This design was run with modified .lib files in place of the original ASAP7 PDK's. Gate delays, capacitances and power were changed (see the excerpt below), so these are not the results of the original ASAP7. The PDK's .lef, .gds and wire RC files are unchanged.

## src/rtl/conv_patch_pkg.sv

```systemverilog
// Shared types and constants for the convolution-patch sequencer.
package conv_patch_pkg;

  // Two-state scan controller.
  typedef enum logic {
    IDLE = 1'b0,
    RUN  = 1'b1
  } state_e;

  // Smallest legal patch edge and stride.
  localparam int P_MIN = 1;
  localparam int S_MIN = 1;

  // Coordinate width: enough bits to hold max(IMG_W, IMG_H) itself.
  function automatic int calc_cw(input int w, input int h);
    return $clog2(((w > h) ? w : h) + 1);
  endfunction

endpackage

```

## src/rtl/conv_patch_seq_therm_enc.sv

```systemverilog
// Coordinate to N-bit thermometer code: bit i = (i < coord) when enabled.
module therm_enc #(
  parameter int N = 32,
  parameter int W = 6
) (
  input  logic [W-1:0] coord_i,
  input  logic         en_i,
  output logic [N-1:0] therm_o
);

  // Decode every output bit against the coordinate; all-zero when disabled.
  always_comb begin
    // NOTE: assign a default before the loop so no path leaves therm_o unassigned (no latch).
    therm_o = '0;
    for (int i = 0; i < N; i++) begin
      therm_o[i] = en_i && (32'(i) < 32'(coord_i));
    end
  end

endmodule

```

## src/rtl/conv_patch_seq.sv

```systemverilog
// Convolution-patch sequencer: one start scans every patch position row-major,
// emitting LANES horizontally adjacent positions per beat as thermometer masks.
module conv_patch_seq
  import conv_patch_pkg::*;
#(
  parameter  int IMG_W = 32,
  parameter  int IMG_H = 32,
  parameter  int MAX_P = 7,
  parameter  int MAX_S = 7,
  parameter  int LANES = 8,
  localparam int CW    = calc_cw(IMG_W, IMG_H)
) (
  input  logic                   clk,
  input  logic                   rst_n,
  input  logic                   start,
  input  logic                   abort,
  input  logic [2:0]             patch_size,
  input  logic [2:0]             stride,
  input  logic                   out_ready,
  output logic                   out_valid,
  output logic [LANES-1:0]       lane_valid,
  output logic [CW-1:0]          y_pos,
  output logic [CW-1:0]          x_base,
  output logic [IMG_H-1:0]       y_therm,
  output logic [LANES*IMG_W-1:0] x_therm,
  output logic                   last,
  output logic                   busy,
  output logic                   done,
  output logic                   cfg_err
);

  // Extended width so x_base + LANES*MAX_S + MAX_P never wraps.
  localparam int EW = CW + 4;
  typedef logic [EW-1:0] ew_t;

  state_e        state_q;
  logic [2:0]    p_q, s_q;
  logic [CW-1:0] x_base_q, y_pos_q;
  logic          done_q, cfg_err_q;

  logic             run, cfg_ok, hs, row_wrap, last_c;
  logic [CW-1:0]    x_step_d, y_step_d;
  ew_t              lane_x [LANES];
  logic [LANES-1:0] lane_ok;

  assign run = (state_q == RUN);
  assign hs  = run && out_ready;

  assign cfg_ok = (int'(patch_size) >= P_MIN) && (int'(patch_size) <= MAX_P) &&
                  (int'(stride)     >= S_MIN) && (int'(stride)     <= MAX_S) &&
                  (int'(patch_size) <= IMG_W) && (int'(patch_size) <= IMG_H);

  // Per-lane column position and validity (position + patch must fit the row).
  always_comb begin
    for (int l = 0; l < LANES; l++) begin
      lane_x[l]  = ew_t'(x_base_q) + ew_t'(l) * ew_t'(s_q);
      lane_ok[l] = run && ((lane_x[l] + ew_t'(p_q)) <= ew_t'(IMG_W));
    end
  end

  // The row wraps when the next beat's lane 0 would no longer fit.
  assign row_wrap = (ew_t'(x_base_q) + ew_t'(LANES) * ew_t'(s_q) + ew_t'(p_q)) > ew_t'(IMG_W);
  assign last_c   = run && row_wrap &&
                    ((ew_t'(y_pos_q) + ew_t'(s_q) + ew_t'(p_q)) > ew_t'(IMG_H));

  // Stride accumulation only; no division anywhere.
  assign x_step_d = CW'(ew_t'(x_base_q) + ew_t'(LANES) * ew_t'(s_q));
  assign y_step_d = CW'(ew_t'(y_pos_q) + ew_t'(s_q));

  // Scan controller: state, latched config, coordinates and status pulses.
  always_ff @(posedge clk or negedge rst_n) begin
    if (!rst_n) begin
      state_q   <= IDLE;
      p_q       <= '0;
      s_q       <= '0;
      x_base_q  <= '0;
      y_pos_q   <= '0;
      done_q    <= 1'b0;
      cfg_err_q <= 1'b0;
    end else begin
      // NOTE: non-blocking assignments so every register samples pre-edge values.
      done_q    <= 1'b0;
      cfg_err_q <= 1'b0;
      unique case (state_q)
        IDLE: begin
          if (start) begin
            if (cfg_ok) begin
              state_q  <= RUN;
              p_q      <= patch_size;
              s_q      <= stride;
              x_base_q <= '0;
              y_pos_q  <= '0;
            end else begin
              cfg_err_q <= 1'b1;
            end
          end
        end
        RUN: begin
          if (abort) begin
            state_q  <= IDLE;
            x_base_q <= '0;
            y_pos_q  <= '0;
          end else if (hs) begin
            if (last_c) begin
              state_q  <= IDLE;
              done_q   <= 1'b1;
              x_base_q <= '0;
              y_pos_q  <= '0;
            end else if (row_wrap) begin
              x_base_q <= '0;
              y_pos_q  <= y_step_d;
            end else begin
              x_base_q <= x_step_d;
            end
          end
        end
        default: state_q <= IDLE;
      endcase
    end
  end

  assign out_valid  = run;
  assign busy       = run;
  assign lane_valid = lane_ok;
  assign x_base     = x_base_q;
  assign y_pos      = y_pos_q;
  assign last       = last_c;
  assign done       = done_q;
  assign cfg_err    = cfg_err_q;

  therm_enc #(.N(IMG_H), .W(CW)) u_y_therm (
    .coord_i (y_pos_q),
    .en_i    (1'b1),
    .therm_o (y_therm)
  );

  for (genvar l = 0; l < LANES; l++) begin : g_x_therm
    therm_enc #(.N(IMG_W), .W(EW)) u_x_therm (
      .coord_i (lane_x[l]),
      .en_i    (lane_ok[l]),
      .therm_o (x_therm[l*IMG_W +: IMG_W])
    );
  end

endmodule

```

## config.mk

```make
export PLATFORM = asap7
export DESIGN_NAME = conv_patch_seq
export DESIGN_NICKNAME = d
export VERILOG_FILES = /design/src/rtl/conv_patch_pkg.sv /design/src/rtl/conv_patch_seq_therm_enc.sv /design/src/rtl/conv_patch_seq.sv
export SDC_FILE = /design/constraint.sdc
export NUM_CORES = 1
export LEC_CHECK = 0
export ABC_AREA = 1
export BUFFER_PORTS_ARGS = -buffer_cell BUFx2_ASAP7_75t_R
export CAP_MARGIN = 20
export CORE_ASPECT_RATIO = 1.4
export CORE_MARGIN = 1
export CORE_UTILIZATION = 36
export CORNER = WC
export CTS_CLUSTER_DIAMETER = 30
export DETAILED_ROUTE_END_ITERATION = 8
export GPL_ROUTABILITY_DRIVEN = 0
export SLEW_MARGIN = 20
export SYNTH_ARGS = -nofsm -noshare
export SYNTH_HDL_FRONTEND = slang
export SYNTH_HIERARCHICAL = 1
export SYNTH_MINIMUM_KEEP_SIZE = 0
export SYNTH_SLANG_ARGS = --single-unit
export WC_NLDM_LIB_FILES = /design/modified/asap7sc7p5t_AO_RVT_SS_nldm_211120.lib /design/modified/asap7sc7p5t_INVBUF_RVT_SS_nldm_220122.lib /design/modified/asap7sc7p5t_OA_RVT_SS_nldm_211120.lib /design/modified/asap7sc7p5t_SIMPLE_RVT_SS_nldm_211120.lib /design/modified/asap7sc7p5t_SEQ_RVT_SS_nldm_220123.lib
```

## constraint.sdc

```tcl
# times in ps, capacitances in fF
create_clock -name clk -period 2660 [get_ports clk]
set_clock_uncertainty 5 [all_clocks]
set_input_delay 532 -clock clk [delete_from_list [all_inputs] [get_ports clk]]
set_output_delay 532 -clock clk [all_outputs]
set_load 1 [all_outputs]
```

## asap7_excerpts/config.mk

```make
# Some lines of asap7/config.mk
# A value set with ?= is a default, which the design's own settings replace.
export DONT_USE_CELLS          = *x1p*_ASAP7* *xp*_ASAP7*
export DONT_USE_CELLS          += SDF* ICG*
export PLACE_DENSITY ?= 0.60
export MIN_ROUTING_LAYER       ?= M2
export MIN_CLK_ROUTING_LAYER   ?= M4
export MAX_ROUTING_LAYER       ?= M7
```

## asap7_excerpts/tech.lef

```lef
# Some lines of asap7/lef/asap7_tech_1x_201209.lef
LAYER M1
  TYPE ROUTING ;
  DIRECTION VERTICAL ;
  PITCH 0.036 ;
  WIDTH 0.018 ;
END M1
LAYER M2
  TYPE ROUTING ;
  DIRECTION HORIZONTAL ;
  WIDTH 0.018 ;
  PITCH 0.045 0.036 ;
END M2
LAYER M3
  TYPE ROUTING ;
  DIRECTION VERTICAL ;
  PITCH 0.036 ;
  WIDTH 0.018 ;
END M3
LAYER M4
  TYPE ROUTING ;
  DIRECTION HORIZONTAL ;
  PITCH 0.048 ;
  WIDTH 0.024 ;
END M4
LAYER M5
  TYPE ROUTING ;
  DIRECTION VERTICAL ;
  PITCH 0.048 ;
  WIDTH 0.024 ;
END M5
LAYER M6
  TYPE ROUTING ;
  DIRECTION HORIZONTAL ;
  PITCH 0.064 ;
  WIDTH 0.032 ;
END M6
LAYER M7
  TYPE ROUTING ;
  DIRECTION VERTICAL ;
  PITCH 0.064 ;
  WIDTH 0.032 ;
  TYPE ROUTING ;
  DIRECTION VERTICAL ;
END M7
# Some lines of asap7/lef/asap7sc7p5t_28_R_1x_220121a.lef
SITE asap7sc7p5t
  CLASS CORE ;
  SIZE 0.054 BY 0.270 ;
END asap7sc7p5t
```

## asap7_excerpts/setRC.tcl

```tcl
# Some lines of asap7/setRC.tcl
# Resistance in kohm and capacitance in fF, per um of wire. Final timing uses extracted values instead.
set_layer_rc -layer M2 -resistance 4.62311E-02 -capacitance 1.84542E-01
set_layer_rc -layer M3 -resistance 3.63251E-02 -capacitance 1.53955E-01
set_layer_rc -layer M4 -resistance 2.03083E-02 -capacitance 1.89434E-01
set_layer_rc -layer M5 -resistance 1.93005E-02 -capacitance 1.71593E-01
set_layer_rc -layer M6 -resistance 1.18619E-02 -capacitance 1.76146E-01
set_layer_rc -layer M7 -resistance 1.25311E-02 -capacitance 1.47030E-01
set_wire_rc -signal -resistance 3.23151E-02 -capacitance 1.73323E-01
set_wire_rc -clock -resistance 5.13971E-02 -capacitance 1.44549E-01
```

## asap7_excerpts/modified/cells.lib

```liberty
/* modified .lib: these are not the original PDK's values */
/* Excerpt of the modified library that the flow read. It holds, for a selection of cell families,
   the type with the most total area after synthesis of the first run. Some cells of the worst setup
   path after layout of the first run are included. Some of that path's arcs have their delay table,
   with only the index points near the path's slews and loads. Of an arc's conditions, only those
   that set its delay on the path are kept. The other tables are samples, cut to their first index
   points. Units and nominal conditions, the same in each file, are given once. Other cells,
   attributes and tables are omitted. */
/* /design/modified/asap7sc7p5t_AO_RVT_SS_nldm_211120.lib (modified) */
library (asap7sc7p5t_AO_RVT_SS_nldm_211120) {
  delay_model : table_lookup;
  capacitive_load_unit (1,ff);
  leakage_power_unit : "1pW";
  time_unit : "1ps";
  voltage_unit : "1V";
  input_threshold_pct_fall : 50;
  input_threshold_pct_rise : 50;
  nom_voltage : 0.63;
  output_threshold_pct_fall : 50;
  output_threshold_pct_rise : 50;
  slew_lower_threshold_pct_fall : 10;
  slew_lower_threshold_pct_rise : 10;
  slew_upper_threshold_pct_fall : 90;
  slew_upper_threshold_pct_rise : 90;
  lu_table_template (delay_template_7x7_x1) {
    variable_1 : input_net_transition;
    variable_2 : total_output_net_capacitance;
  }
  cell (AO21x1_ASAP7_75t_R) {
    area : 0.08748;
    leakage_power () {
      value : 2457.18;
    }
    pin (Y) {
      direction : output;
      function : "(A1 * A2) + (B)";
    }
    pin (A1) {
      direction : input;
      capacitance : 0.44762;
      rise_capacitance : 0.44762;
      fall_capacitance : 0.441142;
    }
    pin (A2) {
      direction : input;
      capacitance : 0.459579;
      rise_capacitance : 0.459372;
      fall_capacitance : 0.459579;
    }
    pin (B) {
      direction : input;
      capacitance : 0.460353;
      rise_capacitance : 0.457047;
      fall_capacitance : 0.460353;
    }
  }
  cell (AOI21x1_ASAP7_75t_R) {
    area : 0.11664;
    pin (Y) {
      direction : output;
      function : "(!A1 * !B) + (!A2 * !B)";
      timing () {
        related_pin : "A1";
        timing_sense : negative_unate;
        timing_type : combinational;
        cell_rise (delay_template_7x7_x1) {
          index_1 ("10, 20, 40");
          index_2 ("0.72, 1.44, 2.88");
          values ( \
            "28.12, 36.7149, 53.3481", \
            "32.3639, 41.0041, 57.7882", \
            "38.5616, 48.6907, 66.2955" \
          );
        }
      }
    }
    pin (A1) {
      direction : input;
      capacitance : 0.895621;
      rise_capacitance : 0.888105;
      fall_capacitance : 0.895621;
    }
    pin (A2) {
      direction : input;
      capacitance : 0.770256;
      rise_capacitance : 0.770256;
      fall_capacitance : 0.7683;
    }
    pin (B) {
      direction : input;
      capacitance : 0.927724;
      rise_capacitance : 0.927724;
      fall_capacitance : 0.925889;
    }
  }
}
/* /design/modified/asap7sc7p5t_INVBUF_RVT_SS_nldm_220122.lib (modified) */
library (asap7sc7p5t_INVBUF_RVT_SS_nldm_211120) {
  lu_table_template (delay_template_7x7_x1) {
    variable_1 : input_net_transition;
    variable_2 : total_output_net_capacitance;
  }
  power_lut_template (power_template_7x7_x1) {
    variable_1 : input_transition_time;
    variable_2 : total_output_net_capacitance;
  }
  cell (BUFx6f_ASAP7_75t_R) {
    area : 0.1458;
    leakage_power () {
      value : 11654.9;
    }
    pin (Y) {
      direction : output;
      function : "A";
      timing () {
        related_pin : "A";
        timing_sense : positive_unate;
        timing_type : combinational;
        cell_rise (delay_template_7x7_x1) {
          index_1 ("160, 320");
          index_2 ("5.76, 11.52");
          values ( \
            "92.5055, 103.524", \
            "120.685, 132.541" \
          );
        }
      }
    }
    pin (A) {
      direction : input;
      capacitance : 0.861815;
      rise_capacitance : 0.861815;
      fall_capacitance : 0.860875;
    }
  }
  cell (INVx1_ASAP7_75t_R) {
    area : 0.04374;
    leakage_power () {
      value : 1018.31;
    }
    pin (Y) {
      direction : output;
      function : "!A";
      internal_power () {
        related_pin : "A";
        rise_power (power_template_7x7_x1) {
          index_1 ("5, 10, 20");
          index_2 ("0.72, 1.44");
          values ( \
            "0.183128, 0.185955", \
            "0.177893, 0.181922", \
            "0.171894, 0.17468" \
          );
        }
      }
    }
    pin (A) {
      direction : input;
      capacitance : 0.451437;
      rise_capacitance : 0.451437;
      fall_capacitance : 0.450927;
    }
  }
  cell (INVx3_ASAP7_75t_R) {
    area : 0.0729;
    pin (Y) {
      direction : output;
      function : "!A";
      timing () {
        related_pin : "A";
        timing_sense : negative_unate;
        timing_type : combinational;
        cell_fall (delay_template_7x7_x1) {
          index_1 ("40, 80");
          index_2 ("5.76, 11.52, 23.04, 46.08");
          values ( \
            "26.7497, 37.0676, 56.0979, 93.9333", \
            "36.734, 50.9307, 71.9175, 109.747" \
          );
        }
      }
    }
    pin (A) {
      direction : input;
      capacitance : 1.28089;
      rise_capacitance : 1.28089;
      fall_capacitance : 1.27904;
    }
  }
}
/* /design/modified/asap7sc7p5t_OA_RVT_SS_nldm_211120.lib (modified) */
library (asap7sc7p5t_OA_RVT_SS_nldm_211120) {
  lu_table_template (delay_template_7x7_x1) {
    variable_1 : input_net_transition;
    variable_2 : total_output_net_capacitance;
  }
  cell (OAI21x1_ASAP7_75t_R) {
    area : 0.11664;
    leakage_power () {
      value : 4238.45;
    }
    pin (Y) {
      direction : output;
      function : "(!A1 * !A2) + (!B)";
      timing () {
        related_pin : "A1";
        timing_sense : negative_unate;
        timing_type : combinational;
        cell_rise (delay_template_7x7_x1) {
          index_1 ("5, 10, 20");
          index_2 ("0.72, 1.44, 2.88");
          values ( \
            "29.1664, 38.1914, 55.9644", \
            "31.8892, 40.8714, 58.7722", \
            "37.7284, 46.7332, 64.6668" \
          );
        }
      }
    }
    pin (A1) {
      direction : input;
      capacitance : 0.781462;
      rise_capacitance : 0.781462;
      fall_capacitance : 0.774045;
    }
    pin (A2) {
      direction : input;
      capacitance : 0.664519;
      rise_capacitance : 0.664519;
      fall_capacitance : 0.663099;
    }
    pin (B) {
      direction : input;
      capacitance : 0.887346;
      rise_capacitance : 0.886646;
      fall_capacitance : 0.887346;
    }
  }
}
/* /design/modified/asap7sc7p5t_SIMPLE_RVT_SS_nldm_211120.lib (modified) */
library (asap7sc7p5t_SIMPLE_RVT_SS_nldm_211120) {
  lu_table_template (delay_template_7x7_x1) {
    variable_1 : input_net_transition;
    variable_2 : total_output_net_capacitance;
  }
  power_lut_template (power_template_7x7_x1) {
    variable_1 : input_transition_time;
    variable_2 : total_output_net_capacitance;
  }
  cell (AND2x2_ASAP7_75t_R) {
    area : 0.08748;
    leakage_power () {
      value : 2506.89;
    }
    pin (Y) {
      direction : output;
      function : "(A * B)";
      timing () {
        related_pin : "A";
        timing_sense : positive_unate;
        timing_type : combinational;
        cell_rise (delay_template_7x7_x1) {
          index_1 ("5, 10");
          index_2 ("1.44, 2.88");
          values ( \
            "35.9811, 43.1957", \
            "37.7943, 45.0054" \
          );
        }
      }
    }
    pin (A) {
      direction : input;
      capacitance : 0.357997;
      rise_capacitance : 0.357997;
      fall_capacitance : 0.349723;
    }
    pin (B) {
      direction : input;
      capacitance : 0.39231;
      rise_capacitance : 0.39191;
      fall_capacitance : 0.39231;
    }
  }
  cell (FAx1_ASAP7_75t_R) {
    area : 0.20412;
    leakage_power () {
      value : 3075.25;
    }
    pin (CON) {
      direction : output;
      function : "(!A * !B) + (!A * !CI) + (!B * !CI)";
    }
    pin (SN) {
      direction : output;
      function : "(A * B * !CI) + (A * !B * CI) + (!A * B * CI) + (!A * !B * !CI)";
      timing () {
        related_pin : "CON";
        timing_sense : negative_unate;
        timing_type : combinational_fall;
        when : "(A * B * !CI)";
        cell_fall (delay_template_7x7_x1) {
          index_1 ("80, 160");
          index_2 ("0.72, 1.44");
          values ( \
            "51.2571, 64.823", \
            "67.8285, 86.8683" \
          );
        }
      }
    }
    pin (A) {
      direction : input;
      capacitance : 1.34514;
      rise_capacitance : 1.34514;
      fall_capacitance : 1.3425;
    }
    pin (B) {
      direction : input;
      capacitance : 1.47182;
      rise_capacitance : 1.471;
      fall_capacitance : 1.47182;
    }
    pin (CI) {
      direction : input;
      capacitance : 1.11688;
      rise_capacitance : 1.1132;
      fall_capacitance : 1.11688;
    }
  }
  cell (NAND2x1_ASAP7_75t_R) {
    area : 0.08748;
    leakage_power () {
      value : 1795.02;
    }
    pin (Y) {
      direction : output;
      function : "(!A) + (!B)";
      timing () {
        related_pin : "A";
        timing_sense : negative_unate;
        timing_type : combinational;
        cell_rise (delay_template_7x7_x1) {
          index_1 ("20, 40");
          index_2 ("0.72, 1.44");
          values ( \
            "20.9319, 25.8744", \
            "27.8587, 33.5192" \
          );
        }
      }
      internal_power () {
        related_pin : "B";
        rise_power (power_template_7x7_x1) {
          index_1 ("5, 10, 20");
          index_2 ("0.72, 1.44, 2.88");
          values ( \
            "0.235348, 0.242709, 0.248064", \
            "0.225682, 0.234899, 0.241283", \
            "0.218176, 0.223148, 0.232455" \
          );
        }
      }
    }
    pin (A) {
      direction : input;
      capacitance : 0.786164;
      rise_capacitance : 0.786164;
      fall_capacitance : 0.758557;
    }
    pin (B) {
      direction : input;
      capacitance : 0.785777;
      rise_capacitance : 0.785699;
      fall_capacitance : 0.785777;
    }
  }
  cell (NOR2x1_ASAP7_75t_R) {
    area : 0.08748;
    leakage_power () {
      value : 1487.78;
    }
    pin (Y) {
      direction : output;
      function : "(!A * !B)";
      timing () {
        related_pin : "B";
        timing_sense : negative_unate;
        timing_type : combinational;
        cell_fall (delay_template_7x7_x1) {
          index_1 ("40, 80");
          index_2 ("0.72, 1.44, 2.88");
          values ( \
            "24.7172, 30.962, 40.7156", \
            "33.4727, 42.2648, 55.6498" \
          );
        }
      }
      internal_power () {
        related_pin : "B";
        rise_power (power_template_7x7_x1) {
          index_1 ("5, 10, 20");
          index_2 ("0.72, 1.44, 2.88");
          values ( \
            "0.193388, 0.196203, 0.197748", \
            "0.188203, 0.191579, 0.194403", \
            "0.18402, 0.186767, 0.190983" \
          );
        }
      }
    }
    pin (A) {
      direction : input;
      capacitance : 0.742762;
      rise_capacitance : 0.721343;
      fall_capacitance : 0.742762;
    }
    pin (B) {
      direction : input;
      capacitance : 0.754967;
      rise_capacitance : 0.754967;
      fall_capacitance : 0.753605;
    }
  }
  cell (OR3x1_ASAP7_75t_R) {
    area : 0.08748;
    leakage_power () {
      value : 2619.79;
    }
    pin (Y) {
      direction : output;
      function : "(A) + (B) + (C)";
      timing () {
        related_pin : "A";
        timing_sense : positive_unate;
        timing_type : combinational;
        cell_rise (delay_template_7x7_x1) {
          index_1 ("5, 10");
          index_2 ("0.72, 1.44, 2.88");
          values ( \
            "31.3788, 39.3282, 54.5608", \
            "34.2235, 42.2119, 57.5163" \
          );
        }
      }
    }
    pin (A) {
      direction : input;
      capacitance : 0.626064;
      rise_capacitance : 0.626064;
      fall_capacitance : 0.62522;
    }
    pin (B) {
      direction : input;
      capacitance : 0.582429;
      rise_capacitance : 0.574912;
      fall_capacitance : 0.582429;
    }
    pin (C) {
      direction : input;
      capacitance : 0.583023;
      rise_capacitance : 0.572839;
      fall_capacitance : 0.583023;
    }
  }
  cell (TIEHIx1_ASAP7_75t_R) {
    area : 0.04374;
    leakage_power () {
      value : 1.37679;
    }
    pin (H) {
      direction : output;
      function : "1";
    }
  }
  cell (XOR2x2_ASAP7_75t_R) {
    area : 0.16038;
    leakage_power () {
      value : 5826.01;
    }
    pin (Y) {
      direction : output;
      function : "(A * !B) + (!A * B)";
      timing () {
        related_pin : "A";
        timing_sense : negative_unate;
        timing_type : combinational;
        when : "B";
        cell_rise (delay_template_7x7_x1) {
          index_1 ("20, 40");
          index_2 ("1.44, 2.88");
          values ( \
            "81.3939, 90.6849", \
            "90.9066, 100.186" \
          );
        }
      }
    }
    pin (A) {
      direction : input;
      capacitance : 0.745584;
      rise_capacitance : 0.689486;
      fall_capacitance : 0.745584;
    }
    pin (B) {
      direction : input;
      capacitance : 0.793017;
      rise_capacitance : 0.793017;
      fall_capacitance : 0.785974;
    }
  }
}
/* /design/modified/asap7sc7p5t_SEQ_RVT_SS_nldm_220123.lib (modified) */
library (asap7sc7p5t_SEQ_RVT_SS_nldm_220123) {
  lu_table_template (delay_template_7x7) {
    variable_1 : input_net_transition;
    variable_2 : total_output_net_capacitance;
  }
  cell (DFFASRHQNx1_ASAP7_75t_R) {
    area : 0.37908;
    leakage_power () {
      value : 6527.16;
    }
    pin (QN) {
      direction : output;
      function : "IQN";
      timing () {
        related_pin : "CLK";
        timing_sense : non_unate;
        timing_type : rising_edge;
        cell_rise (delay_template_7x7) {
          index_1 ("20, 40, 80");
          index_2 ("2.88, 5.76");
          values ( \
            "176.481, 214.861", \
            "188.381, 226.775", \
            "207.133, 245.527" \
          );
        }
      }
    }
    pin (CLK) {
      direction : input;
      capacitance : 0.390584;
      rise_capacitance : 0.390584;
      fall_capacitance : 0.390056;
    }
    pin (D) {
      direction : input;
      capacitance : 0.47503;
      rise_capacitance : 0.47503;
      fall_capacitance : 0.469524;
    }
    pin (RESETN) {
      direction : input;
      capacitance : 0.633622;
      rise_capacitance : 0.633622;
      fall_capacitance : 0.630959;
    }
    pin (SETN) {
      direction : input;
      capacitance : 0.923769;
      rise_capacitance : 0.923769;
      fall_capacitance : 0.92331;
    }
    ff (IQN,IQNN) {
      clear : "!SETN";
      clocked_on : "CLK";
      next_state : "!D";
      preset : "!RESETN";
    }
  }
}
```

# results with the modified .lib
Use of the excerpt's cells after synthesis of the first run
- cells by type (cell ; number ; area (um2)):
    NAND2x1 ; 384 ; 33.592
    INVx1 ; 258 ; 11.285
    NOR2x1 ; 114 ; 9.973
    DFFASRHQNx1 ; 18 ; 6.823
    OAI21x1 ; 34 ; 3.966
    FAx1 ; 15 ; 3.062
    XOR2x2 ; 18 ; 2.887
    BUFx6f ; 14 ; 2.041
    AO21x1 ; 9 ; 0.787
    AND2x2 ; 7 ; 0.612
    OR3x1 ; 4 ; 0.350
    INVx3 ; 4 ; 0.292
    AOI21x1 ; 2 ; 0.233
    TIEHIx1 ; 1 ; 0.044
    types not in the excerpt (23) ; 408 ; 59.034
    total ; 1290 ; 134.982

Cell delays on the worst setup path of the routed design of the first run
Loads are pin plus wire capacitance. Wire resistance can move a delay away from a plain table lookup.
- kind: reg-to-output
- clock arrival at the launching flip-flop: 100.5 ps
- arc by arc (cell ; pins ; edge in and out ; input wire delay (ps) ; slew at the input (ps) ; fanout ; load capacitance (fF) ; arc delay (ps) ; output arrival (ps)):
    DFFASRHQNx1 ; CLK->QN ; rise->rise ; 0.0 ; 31.9 ; 5 ; 5.21 ; 214.4 ; 314.8
    BUFx6f ; A->Y ; rise->rise ; 0.4 ; 165.6 ; 9 ; 9.61 ; 100.6 ; 415.8
    INVx3 ; A->Y ; rise->fall ; 0.3 ; 52.8 ; 10 ; 12.39 ; 42.2 ; 458.3
    NAND2x2 ; B->Y ; fall->rise ; 1.2 ; 54.3 ; 3 ; 2.88 ; 34.1 ; 493.5
    NAND2x2 ; B->Y ; rise->fall ; 0.1 ; 38.1 ; 2 ; 2.76 ; 22.4 ; 516.1
    NAND2x1 ; B->Y ; fall->rise ; 0.2 ; 24.9 ; 3 ; 2.52 ; 32.1 ; 548.5
    NAND2x1 ; B->Y ; rise->fall ; 0.2 ; 84.2 ; 2 ; 1.38 ; 30.2 ; 578.8
    XOR2x2 ; A->Y ; fall->rise ; 0.1 ; 34.8 ; 1 ; 0.54 ; 82.6 ; 661.6
    INVx1 ; A->Y ; rise->fall ; 0.0 ; 21.8 ; 1 ; 1.51 ; 18.5 ; 680.1
    FAx1 ; B->CON ; fall->rise ; 0.1 ; 20.8 ; 1 ; 0.57 ; 53.6 ; 733.8
    INVx1 ; A->Y ; rise->fall ; 0.0 ; 99.2 ; 1 ; 1.18 ; 32.5 ; 766.4
    FAx1 ; CI->CON ; fall->rise ; 0.1 ; 35.1 ; 2 ; 1.57 ; 76.5 ; 842.9
    FAx1 ; CON->SN ; rise->fall ; 0.0 ; 125.2 ; 2 ; 1.10 ; 69.3 ; 912.2
    INVx1 ; A->Y ; fall->rise ; 0.1 ; 94.0 ; 3 ; 2.30 ; 47.9 ; 960.2
    NAND2x1 ; A->Y ; rise->fall ; 0.1 ; 58.9 ; 1 ; 0.56 ; 20.2 ; 980.5
    AO21x1 ; B->Y ; fall->fall ; 0.0 ; 27.1 ; 1 ; 1.09 ; 69.7 ; 1050.2
    AOI21x1 ; A1->Y ; fall->rise ; 0.1 ; 36.0 ; 1 ; 0.80 ; 38.4 ; 1088.7
    NOR2x1 ; A->Y ; rise->fall ; 0.1 ; 72.7 ; 9 ; 9.16 ; 93.5 ; 1182.3
    NAND2x1 ; B->Y ; fall->rise ; 3.1 ; 132.9 ; 2 ; 2.41 ; 61.4 ; 1246.7
    NOR2x1 ; B->Y ; rise->fall ; 0.1 ; 72.3 ; 2 ; 1.46 ; 40.2 ; 1287.1
    NAND2x1 ; B->Y ; fall->rise ; 0.1 ; 39.5 ; 1 ; 1.57 ; 31.0 ; 1318.2
    NAND2x2 ; A->Y ; rise->fall ; 0.1 ; 50.5 ; 4 ; 3.09 ; 25.1 ; 1343.4
    NAND2x1 ; A->Y ; fall->rise ; 0.2 ; 39.4 ; 1 ; 0.57 ; 26.5 ; 1370.0
    INVx1 ; A->Y ; rise->fall ; 0.0 ; 25.9 ; 1 ; 0.42 ; 13.1 ; 1383.2
    BUFx2 ; A->Y ; fall->fall ; 0.0 ; 11.7 ; 1 ; 1.21 ; 45.6 ; 1428.8
- arrival time: 1428.9 ps
- required time: 2123.0 ps
- setup slack: 694.1 ps

# results with the modified .lib
==> results_dict.tcl, run 1 <==
set metrics [dict create \
    critical_path_arrival_ps 1429 \
    power_leakage_nw 2710 \
    outcome "finished, final reports clean" \
    total_power_mw 0.384 \
    grt_max_degree 37 \
    rsz0062_at_grt "no" \
    power.density_mw_per_mm2 2370 \
    placed_area_sq_um 161 \
    slew_viol_final 0 \
    h-tree-depth 1 \
    ys_warn_count 41 \
    clkLatencyLatePin_ps 101 \
    cp.required_ps 2123 \
    multi_input_area_sq_um 108 \
    whs_ps 176 \
    postCtsSetupRepairBufs 0 \
    grt_usage_pct 8.27 \
    grt_pass1_vias 10300 \
    final.period_utilization_pct 73.9 \
    end_kind "output port" \
    via_per_inst 5.77 \
    cts_tree "built" \
    cts-resized-gates 0 \
    drive_gt1_share_pct 33.1 \
    period_needed_ps 1966 \
    nets 1660 \
    gr-total-overflow 0 \
    cts_root_buf "BUFx8" \
    hold_buffers 0 \
    grt_pass1_wl_mm 5.09 \
    pin_count 324 \
    drv_cap 0 \
    fillCellCount 2148 \
    synth.lib_cells_used.distinct 37 \
    num_vias 10400 \
    mappedNetlistArea_sq_um 135 \
    register_area_sq_um 6.82 \
    clock_path_buffers 2 \
    core_area_sq_um 370 \
    die_w_microns 18.4 \
    synth-seq-cells 18 \
    fp-row-count 84 \
    path_clk_slew_ps 32 \
    numPortBuffers 320 \
    wl_per_cell_microns 1.76 \
    dieArea_sq_um 457 \
    clkSinkCount 18 \
    cts_buffers 3 \
    relSlewSlack_pct 26.1 \
    start_util_pct 36.5 \
    avgSynthCellArea_sq_um 0.105 \
    tightest_slew_ps 236 \
    seq_area_frac_synth_pct 5.06 \
    syn2layout_area_growth_pct 19.9 \
    antenna_cells 0 \
    first_pass_iters 4 \
    netlist_instances 1290 \
    cp-start-kind "register" \
    drt-initial-drc-count 106 \
    setup_tns_ps 0 \
    wl_mm 3.17 \
    ir_drop_mv 1.19 \
    final_area_sq_um 162 \
    max_freq_mhz 509 \
    critPathKind "reg2out" \
    setup_viol 0 \
    path_max_fanout 10 \
    hold_path.class "reg2reg" \
    dp_hpwl_mm 2.77 \
    drc_errors 0 \
    final-hold-violation-count 0 \
    die_h_microns 24.9 \
    drtAntennaViolNets 0 \
]
## cells in the final DEF (no fill, tap or decap), types with 18 or more instances in the layout
cell type	instances
BUFx2	322
DFFASRHQNx1	18
INVx1	258
NAND2x1	384
NAND2x2	66
NAND3x1	121
NOR2x1	114
NOR2x2	64
NOR3x1	56
OAI21x1	34
TIEHIx1	20
TIELOx1	44
XOR2x2	18
## worst paths after layout
check	start	endpoint	slack [ps]	depth (start not counted)
min in group asynchronous	rst_n	cfg_err	425	1
worst max-delay path	s_q[2]	x_therm[252]	694	23
worst min register to register	y_pos[5]	y_pos[5]	176	3
max in group asynchronous	rst_n	x_base[3]	2168	1
worst min-delay path	y_pos[5]	y_pos[5]	176	3
worst max register to register	s_q[0]	done	1542	19
## cells in the mapped netlist (all sizes together)
library cell    n  share of area (%)
OAI22           4               0.43
OR2             2               0.13
NOR3           56                6.7
AO21           10               0.66
INV           286                9.9
NOR2          178                 14
FA             15                2.3
NAND2         450                 32
TIEHI           1              0.032
OR3             4               0.26
XNOR2           1               0.12
MAJ             3               0.29
AND2            7               0.45
NAND3         130                 16
OA21            3               0.23
OAI21          34                2.9
AND4            3               0.23
AOI21           2               0.17
XOR2           18                2.1
TIELO           1              0.032
DFFASRHQN      18                5.1
BUF            56                4.8
AND3            7               0.45
OA211           1              0.086
## layer usage
layer	part of all wire (%)	track usage [%]	wire [microns]
M6	0	0	0
M2	35	16.6	1120
M7	0	0	0
M5	3.2	1.28	102
M3	54	19.2	1710
M4	7.5	2.44	238
## state kept, by name (all words and copies together) (netlist names)
register,count
p_q,3
y_pos,6
s_q,3
x_base,3
cfg_err,1
busy,1
done,1
## cell type report
cell class	count	share of cell area (%)
well taps	168	3.03
clock buffers	4	0.396
repair buffers	333	15.5
flip-flops and latches	18	4.22
multi-input cells	928	66.9
tie cells	64	1.73
inverters	286	8.28
## power by group
part	total [mW]	switching, mW	leakage (nW)	internal (mW)
sequential	0.00904	0.00168	60.9	0.00730
clock	0.00746	0.00198	24.3	0.00545
combinational	0.367	0.174	2630	0.191
total	0.384	0.178	2710	0.204
## worst max-delay path, stage by stage (launching register included)
cell,delay (ps)
DFFASRHQNx1,214
BUFx6f,101
INVx3,42
NAND2x2,34
NAND2x2,22
NAND2x1,32
NAND2x1,30
XOR2x2,83
INVx1,19
FAx1,54
INVx1,33
FAx1,146
INVx1,48
NAND2x1,20
AO21x1,70
AOI21x1,38
NOR2x1,93
NAND2x1,61
NOR2x1,40
NAND2x1,31
NAND2x2,25
NAND2x1,26
INVx1,13
BUFx2,46
## stage by stage
stage,worst slack (ps),cells,util [%]
after floorplan,977,1352,-
after global placement,849,1793,43.5
after detailed placement,814,1793,43.5
after CTS,691,1797,43.6
after global routing,637,1801,43.8
final,694,1801,43.8
## logic make-up after synthesis
| family | after synthesis | synth area share [%] |
|---|---|---|
| xor+xnor | 19 | 2.26 |
| buf+inv | 342 | 14.7 |
| other cells | 2 | 0.0648 |
| simple gates | 837 | 70.8 |
| compound gates | 54 | 4.52 |
| flops | 18 | 5.06 |
| fa+ha+maj | 18 | 2.56 |
Power figures use the tool's default switching activity.
==> run 2: changes to the inputs <==
==> constraint.sdc (replaced) <==
# times in ps, capacitances in fF
create_clock -name clk -period 1745 [get_ports clk]
set_clock_uncertainty 5 [all_clocks]
set_input_delay 349 -clock clk [delete_from_list [all_inputs] [get_ports clk]]
set_output_delay 349 -clock clk [all_outputs]
set_load 1 [all_outputs]
# results with the modified .lib
==> results_dict.tcl, run 2 (synthesis gave the netlist of run 1 again) <==
set metrics [dict create \
    outcome "finished, final reports clean" \
    setup_tns_ps 0 \
    final.period_utilization_pct 96.0 \
    num_vias 10400 \
    drt-m2-wl_mm 1.12 \
    grt_pass1_vias 10300 \
    final_cell_mix "NAND2x1 (384), BUFx2 (320), INVx1 (258)" \
    crit_slowest_cell "DFFASRHQNx1" \
    dieArea_sq_um 457 \
    total_power_mw 0.589 \
    path_clk_slew_ps 32 \
    cp-start-kind "register" \
    clkLatencyLatePin_ps 100 \
    drv_cap 0 \
    power.density_mw_per_mm2 3620 \
    ff2ff_path_depth 20 \
    core_area_sq_um 370 \
    critPathKind "reg2out" \
    power_leakage_nw 2740 \
    r2r_slack_ps 633 \
    grt_max_degree 36 \
    drtAntennaViolNets 0 \
    drc_errors 0 \
    largest_reg_flops 6 \
    grt_pass1_wl_mm 5.08 \
    path_max_fanout 5 \
    period_needed_ps 1676 \
    nets 1665 \
    max_freq_mhz 597 \
    critical_path_arrival_ps 1322 \
    gr-total-overflow 0 \
    drive_gt1_share_pct 33.3 \
    final_common_cell "NAND2x1" \
    numPortBuffers 320 \
    wl_mm 3.15 \
    hold_depth 3 \
    wl_m3_mm 1.69 \
    die_w_microns 18.4 \
    worstHoldEndpoint "y_pos[5]" \
    start_util_pct 36.5 \
    reg2reg_from "s_q[0]" \
    end_kind "output port" \
    via_per_inst 5.75 \
    setup_viol 0 \
    hold_path.class "reg2reg" \
    final-hold-violation-count 0 \
    highest_layer "M5" \
    crit_chain "BUFx6f, NAND2x2, NAND2x2, NAND2x1, NAND2x1, XOR2x2, INVx1, FAx1, INVx1, FAx1, INVx1, NAND2x1, AO21x1, AOI21x1, NOR2x2, NAND2x1, NOR2x1, NAND2x1, NAND2x2, NAND2x1, INVx1, BUFx2" \
    clkSinkCount 18 \
    cts_root_buf "BUFx8" \
    clock_path_buffers 2 \
    relSlewSlack_pct 28.2 \
    fp-row-count 84 \
    cp_slowest_stage_delay_ps 199 \
    antenna_cells 0 \
    slew_viol_final 0 \
    wl_per_cell_microns 1.74 \
    tightest_slew_ps 230 \
    drt-initial-drc-count 136 \
    die_h_microns 24.9 \
    first_pass_iters 4 \
    h-tree-depth 1 \
    cp_common_cell "NAND2x1" \
    rsz0062_at_grt "no" \
    pin_count 324 \
    grt_usage_pct 8.21 \
    cp.required_ps 1391 \
    dp_hpwl_mm 2.77 \
    dr_wl_m4_microns 245 \
    r2r-end "done" \
    cts_tree "built" \
    ir_drop_mv 1.74 \
    syn2layout_area_growth_pct 20.5 \
    hold_start "y_pos[5]" \
    cts_buffers 3 \
]
run 2: cell types whose count changed in the layout (fill, tap and decap cells not counted), sizes merged:
cell and change:
BUF +4, NOR2 +1
run 2: layout make-up:
class / instances / area, sq um
Clock buffer: 4 / 0.642
Fill cell: 2085 / 207
Inverter: 286 / 13.4
Multi-Input combinational cell: 929 / 108
Sequential cell: 18 / 6.82
Tap cell: 168 / 4.90
Tie cell: 64 / 2.80
Timing Repair Buffer: 337 / 25.8
run 2: worst max-delay path by stage:
| stage | from | end | slack (ps) |
|---|---|---|---|
| after floorplan | s_q[1] | x_therm[252] | 245 |
| after global placement | s_q[2] | x_therm[254] | 139 |
| after detailed placement | s_q[2] | x_therm[253] | 117 |
| after CTS | s_q[1] | x_therm[253] | 28 |
| after global routing | s_q[1] | x_therm[253] | 4 |
| final | s_q[1] | x_therm[253] | 69 |
run 2: routing by layer:
layer	global-route usage (%)	vias up
M7	0	-
M5	1.32	0
M2	16.6	5375
M1	-	4388
M6	0	0
M4	2.52	158
M3	18.9	461
run 2: what timing repair did:
| item | CTS | global route |
|---|---|---|
| gates cloned | 0 | 1 |
| hold buffers | 0 | 0 |
| gates resized for setup | 0 | 1 |
| pin swaps | 0 | 1 |
| setup endpoints to repair | 6 | 15 |
| setup buffers | 1 | 3 |
run 2: metrics by stage:
stage | instance area (sq um) | util [%] | setup slack, ps | cells | hold slack [ps]
2_1_floorplan | 138 | - | 245 | 1352 | 159
3_3_place_gp | 161 | 43.6 | 139 | 1797 | 174
3_5_place_dp | 161 | 43.6 | 117 | 1797 | 175
4_1_cts | 162 | 43.8 | 27.7 | 1802 | 176
5_1_grt | 163 | 44.0 | 4.09 | 1806 | 180
6_report | 163 | 44.0 | 69.1 | 1806 | 173
run 2: worst max-delay path: cells and delay by family, from the launching register on:
family | cells | cell delay, ps
buffers and inverters | 6 | 239
XOR/XNOR | 1 | 82
AND/OR/NAND/NOR | 11 | 366
flip-flops | 1 | 199
AO/OA/AOI/OAI | 2 | 131
adder cells (fa/ha/maj) | 2 | 199
run 2: where the power goes:
group / switching, mW / internal, mW
logic: 0.266 / 0.296
registers: 0.00301 / 0.0111
clock network: 0.00295 / 0.00831
==> run 3: changes to the inputs <==
--- a/config.mk
+++ b/config.mk
@@ -15,10 +15,9 @@
 export CTS_CLUSTER_DIAMETER = 30
 export DETAILED_ROUTE_END_ITERATION = 8
 export GPL_ROUTABILITY_DRIVEN = 0
+export PLACE_DENSITY = 0.67
 export SLEW_MARGIN = 20
 export SYNTH_ARGS = -nofsm -noshare
 export SYNTH_HDL_FRONTEND = slang
-export SYNTH_HIERARCHICAL = 1
-export SYNTH_MINIMUM_KEEP_SIZE = 0
 export SYNTH_SLANG_ARGS = --single-unit
 export WC_NLDM_LIB_FILES = /design/modified/asap7sc7p5t_AO_RVT_SS_nldm_211120.lib /design/modified/asap7sc7p5t_INVBUF_RVT_SS_nldm_220122.lib /design/modified/asap7sc7p5t_OA_RVT_SS_nldm_211120.lib /design/modified/asap7sc7p5t_SIMPLE_RVT_SS_nldm_211120.lib /design/modified/asap7sc7p5t_SEQ_RVT_SS_nldm_220123.lib
# results with the modified .lib
==> results_dict.tcl, run 3 <==
set metrics [dict create \
    yosysMostFrequentCell "NAND2x1" \
    ff2ff_path_depth 14 \
    clkSinkCount 18 \
    hold_depth 1 \
    final_common_cell "BUFx2" \
    hold_buffers 0 \
    numPortBuffers 320 \
    cts_buffers 3 \
    die_h_microns 20.4 \
    drc_errors 0 \
    dp_hpwl_mm 2.15 \
    nets 1188 \
    relSlewSlack_pct 29.9 \
    grt_max_degree 29 \
    wl_per_cell_microns 1.90 \
    h-tree-depth 1 \
    ir_drop_mv 0.786 \
    gr-total-overflow 0 \
    yosysTopAreaCellShare_pct 19.2 \
    path_max_fanout 13 \
    netlist_instances 946 \
    mappedNetlistArea_sq_um 87.5 \
    path_clk_slew_ps 47 \
    post-route-util_pct 43.9 \
    crit_slowest_cell "DFFASRHQNx1" \
    clock_path_buffers 2 \
    postCtsSetupRepairBufs 0 \
    core_area_sq_um 241 \
    synth-seq-cells 18 \
    cp_slowest_stage_delay_ps 243 \
    max_freq_mhz 609 \
    grt_pass1_vias 7143 \
    setup_tns_ps 0 \
    tightest_slew_ps 224 \
    start_util_pct 36.3 \
    first_pass_iters 3 \
    drtAntennaViolNets 0 \
    drv_cap 0 \
    die_w_microns 15.2 \
    dieArea_sq_um 310 \
    ys_warn_count 1 \
    yosys-top-cells-area "NAND2x1 (19%), NOR2x1 (13%), BUFx2 (11%)" \
    cts_root_buf "BUFx4" \
    hold_path.class "reg2reg" \
    ys.flop_type "DFFASRHQNx1" \
    seq_area_frac_synth_pct 7.80 \
    drt-initial-drc-count 77 \
    end_kind "output port" \
    final-hold-violation-count 0 \
    wl_mm 2.45 \
    fillCellCount 1388 \
    avgSynthCellArea_sq_um 0.0925 \
    largest_reg_flops 6 \
    yosys.area.top_type "NAND2x1" \
    power.density_mw_per_mm2 3830 \
    final.period_utilization_pct 94.1 \
    rsz0062_at_grt "no" \
    synth.lib_cells_used.distinct 38 \
    cp.required_ps 1391 \
    multi_input_area_sq_um 59.1 \
    grt_usage_pct 9.04 \
    cp-start-kind "register" \
    async_flop_share_pct 100 \
    grt_pass1_wl_mm 3.65 \
    cts_tree "built" \
    num_vias 7527 \
    outcome "finished, final reports clean" \
    fp-row-count 68 \
    antenna_cells 0 \
    cts-resized-gates 0 \
    drive_gt1_share_pct 39.6 \
    crit_chain "BUFx6f, FAx1, BUFx2, BUFx2, AND2x2, AND3x1, OAI21x1, AND3x1, OAI21x1, OAI21x1, BUFx2" \
    syn2layout_area_growth_pct 20.8 \
    critPathKind "reg2out" \
    power_leakage_nw 2490 \
    pin_count 324 \
    whs_ps 159 \
    period_needed_ps 1641 \
    final_cell_mix "BUFx2 (322), NAND2x1 (192), INVx1 (169)" \
    clkLatencyLatePin_ps 115 \
    critical_path_arrival_ps 1287 \
    register_area_sq_um 6.82 \
    synthTopCellsByCount "NAND2x1 (192), INVx1 (170), BUFx2 (131)" \
    slew_viol_final 0 \
    setup_viol 0 \
    via_per_inst 5.82 \
]
[run 3: changes by cell type after synthesis, sizes merged, moves of 37 or more]
cell,before,now
NAND2,450,211
NOR3,56,3
NAND3,130,32
BUF,56,145
NOR2,178,141
INV,286,200
[run 3: where the power goes]
part | leakage [nW] | switching (mW) | internal, mW
Combinational | 2420 | 0.169 | 0.213
Sequential | 59.8 | 0.00314 | 0.0107
Clock | 10.2 | 0.00268 | 0.00375
[run 3: area by class of cell]
type                       instances  area share (%)
multi-input combinational        581            56.0
timing repair buffer             331            23.5
inverter                         200            9.05
sequential                        18            6.46
tap                              136            3.75
tie                               25            1.03
clock buffer                       3           0.290
[run 3: per-layer routing]
metal	GRT usage [%]	wire length (microns)	vias to the layer above
M3	20.6	1250	499
M2	17.2	762	3817
M7	0	0	-
M4	2.96	270	183
M5	2.63	169	0
M6	0	0	0
M1	-	-	3028
[run 3: logic make-up after synthesis]
group	after synthesis	share of synthesized area (%)
AO/OA/AOI/OAI	64	7.38
adder cells (fa/ha/maj)	17	3.97
buffers and inverters	345	24.5
flip-flops	18	7.80
AND/OR/NAND/NOR	491	54.6
XOR/XNOR	9	1.67
other	2	0.100
[run 3: worst paths after layout]
path | from | end | slack (ps)
setup / recovery | s_q[2] | x_therm[145] | 104
hold / removal | x_base[5] | x_base[5] | 159
setup reg to reg | y_pos[1] | done | 778
hold reg to reg | x_base[5] | x_base[5] | 159
max in group asynchronous | rst_n | busy | 1458
min in group asynchronous | rst_n | y_pos[4] | 220
[run 3: through the flow]
| stage | std cells | power [mW] | instance area [sq um] | setup slack (ps) |
|---|---|---|---|---|
| finish | 1294 | 0.405 | 106 | 104 |
| global route | 1294 | 0.424 | 106 | 43.4 |
| CTS | 1292 | 0.408 | 106 | 78.9 |
| detailed placement | 1289 | 0.401 | 105 | 226 |
| global placement | 1289 | 0.399 | 105 | 250 |
| floorplan | 969 | 0.310 | 88.5 | 279 |
[run 3: critical path, delay by kind of cell, from the launching register on]
kind            cells  cell delay, ps
fa+ha+maj           1             149
flops               1             243
compound gates      3             246
simple gates        3             197
buf+inv             4             332
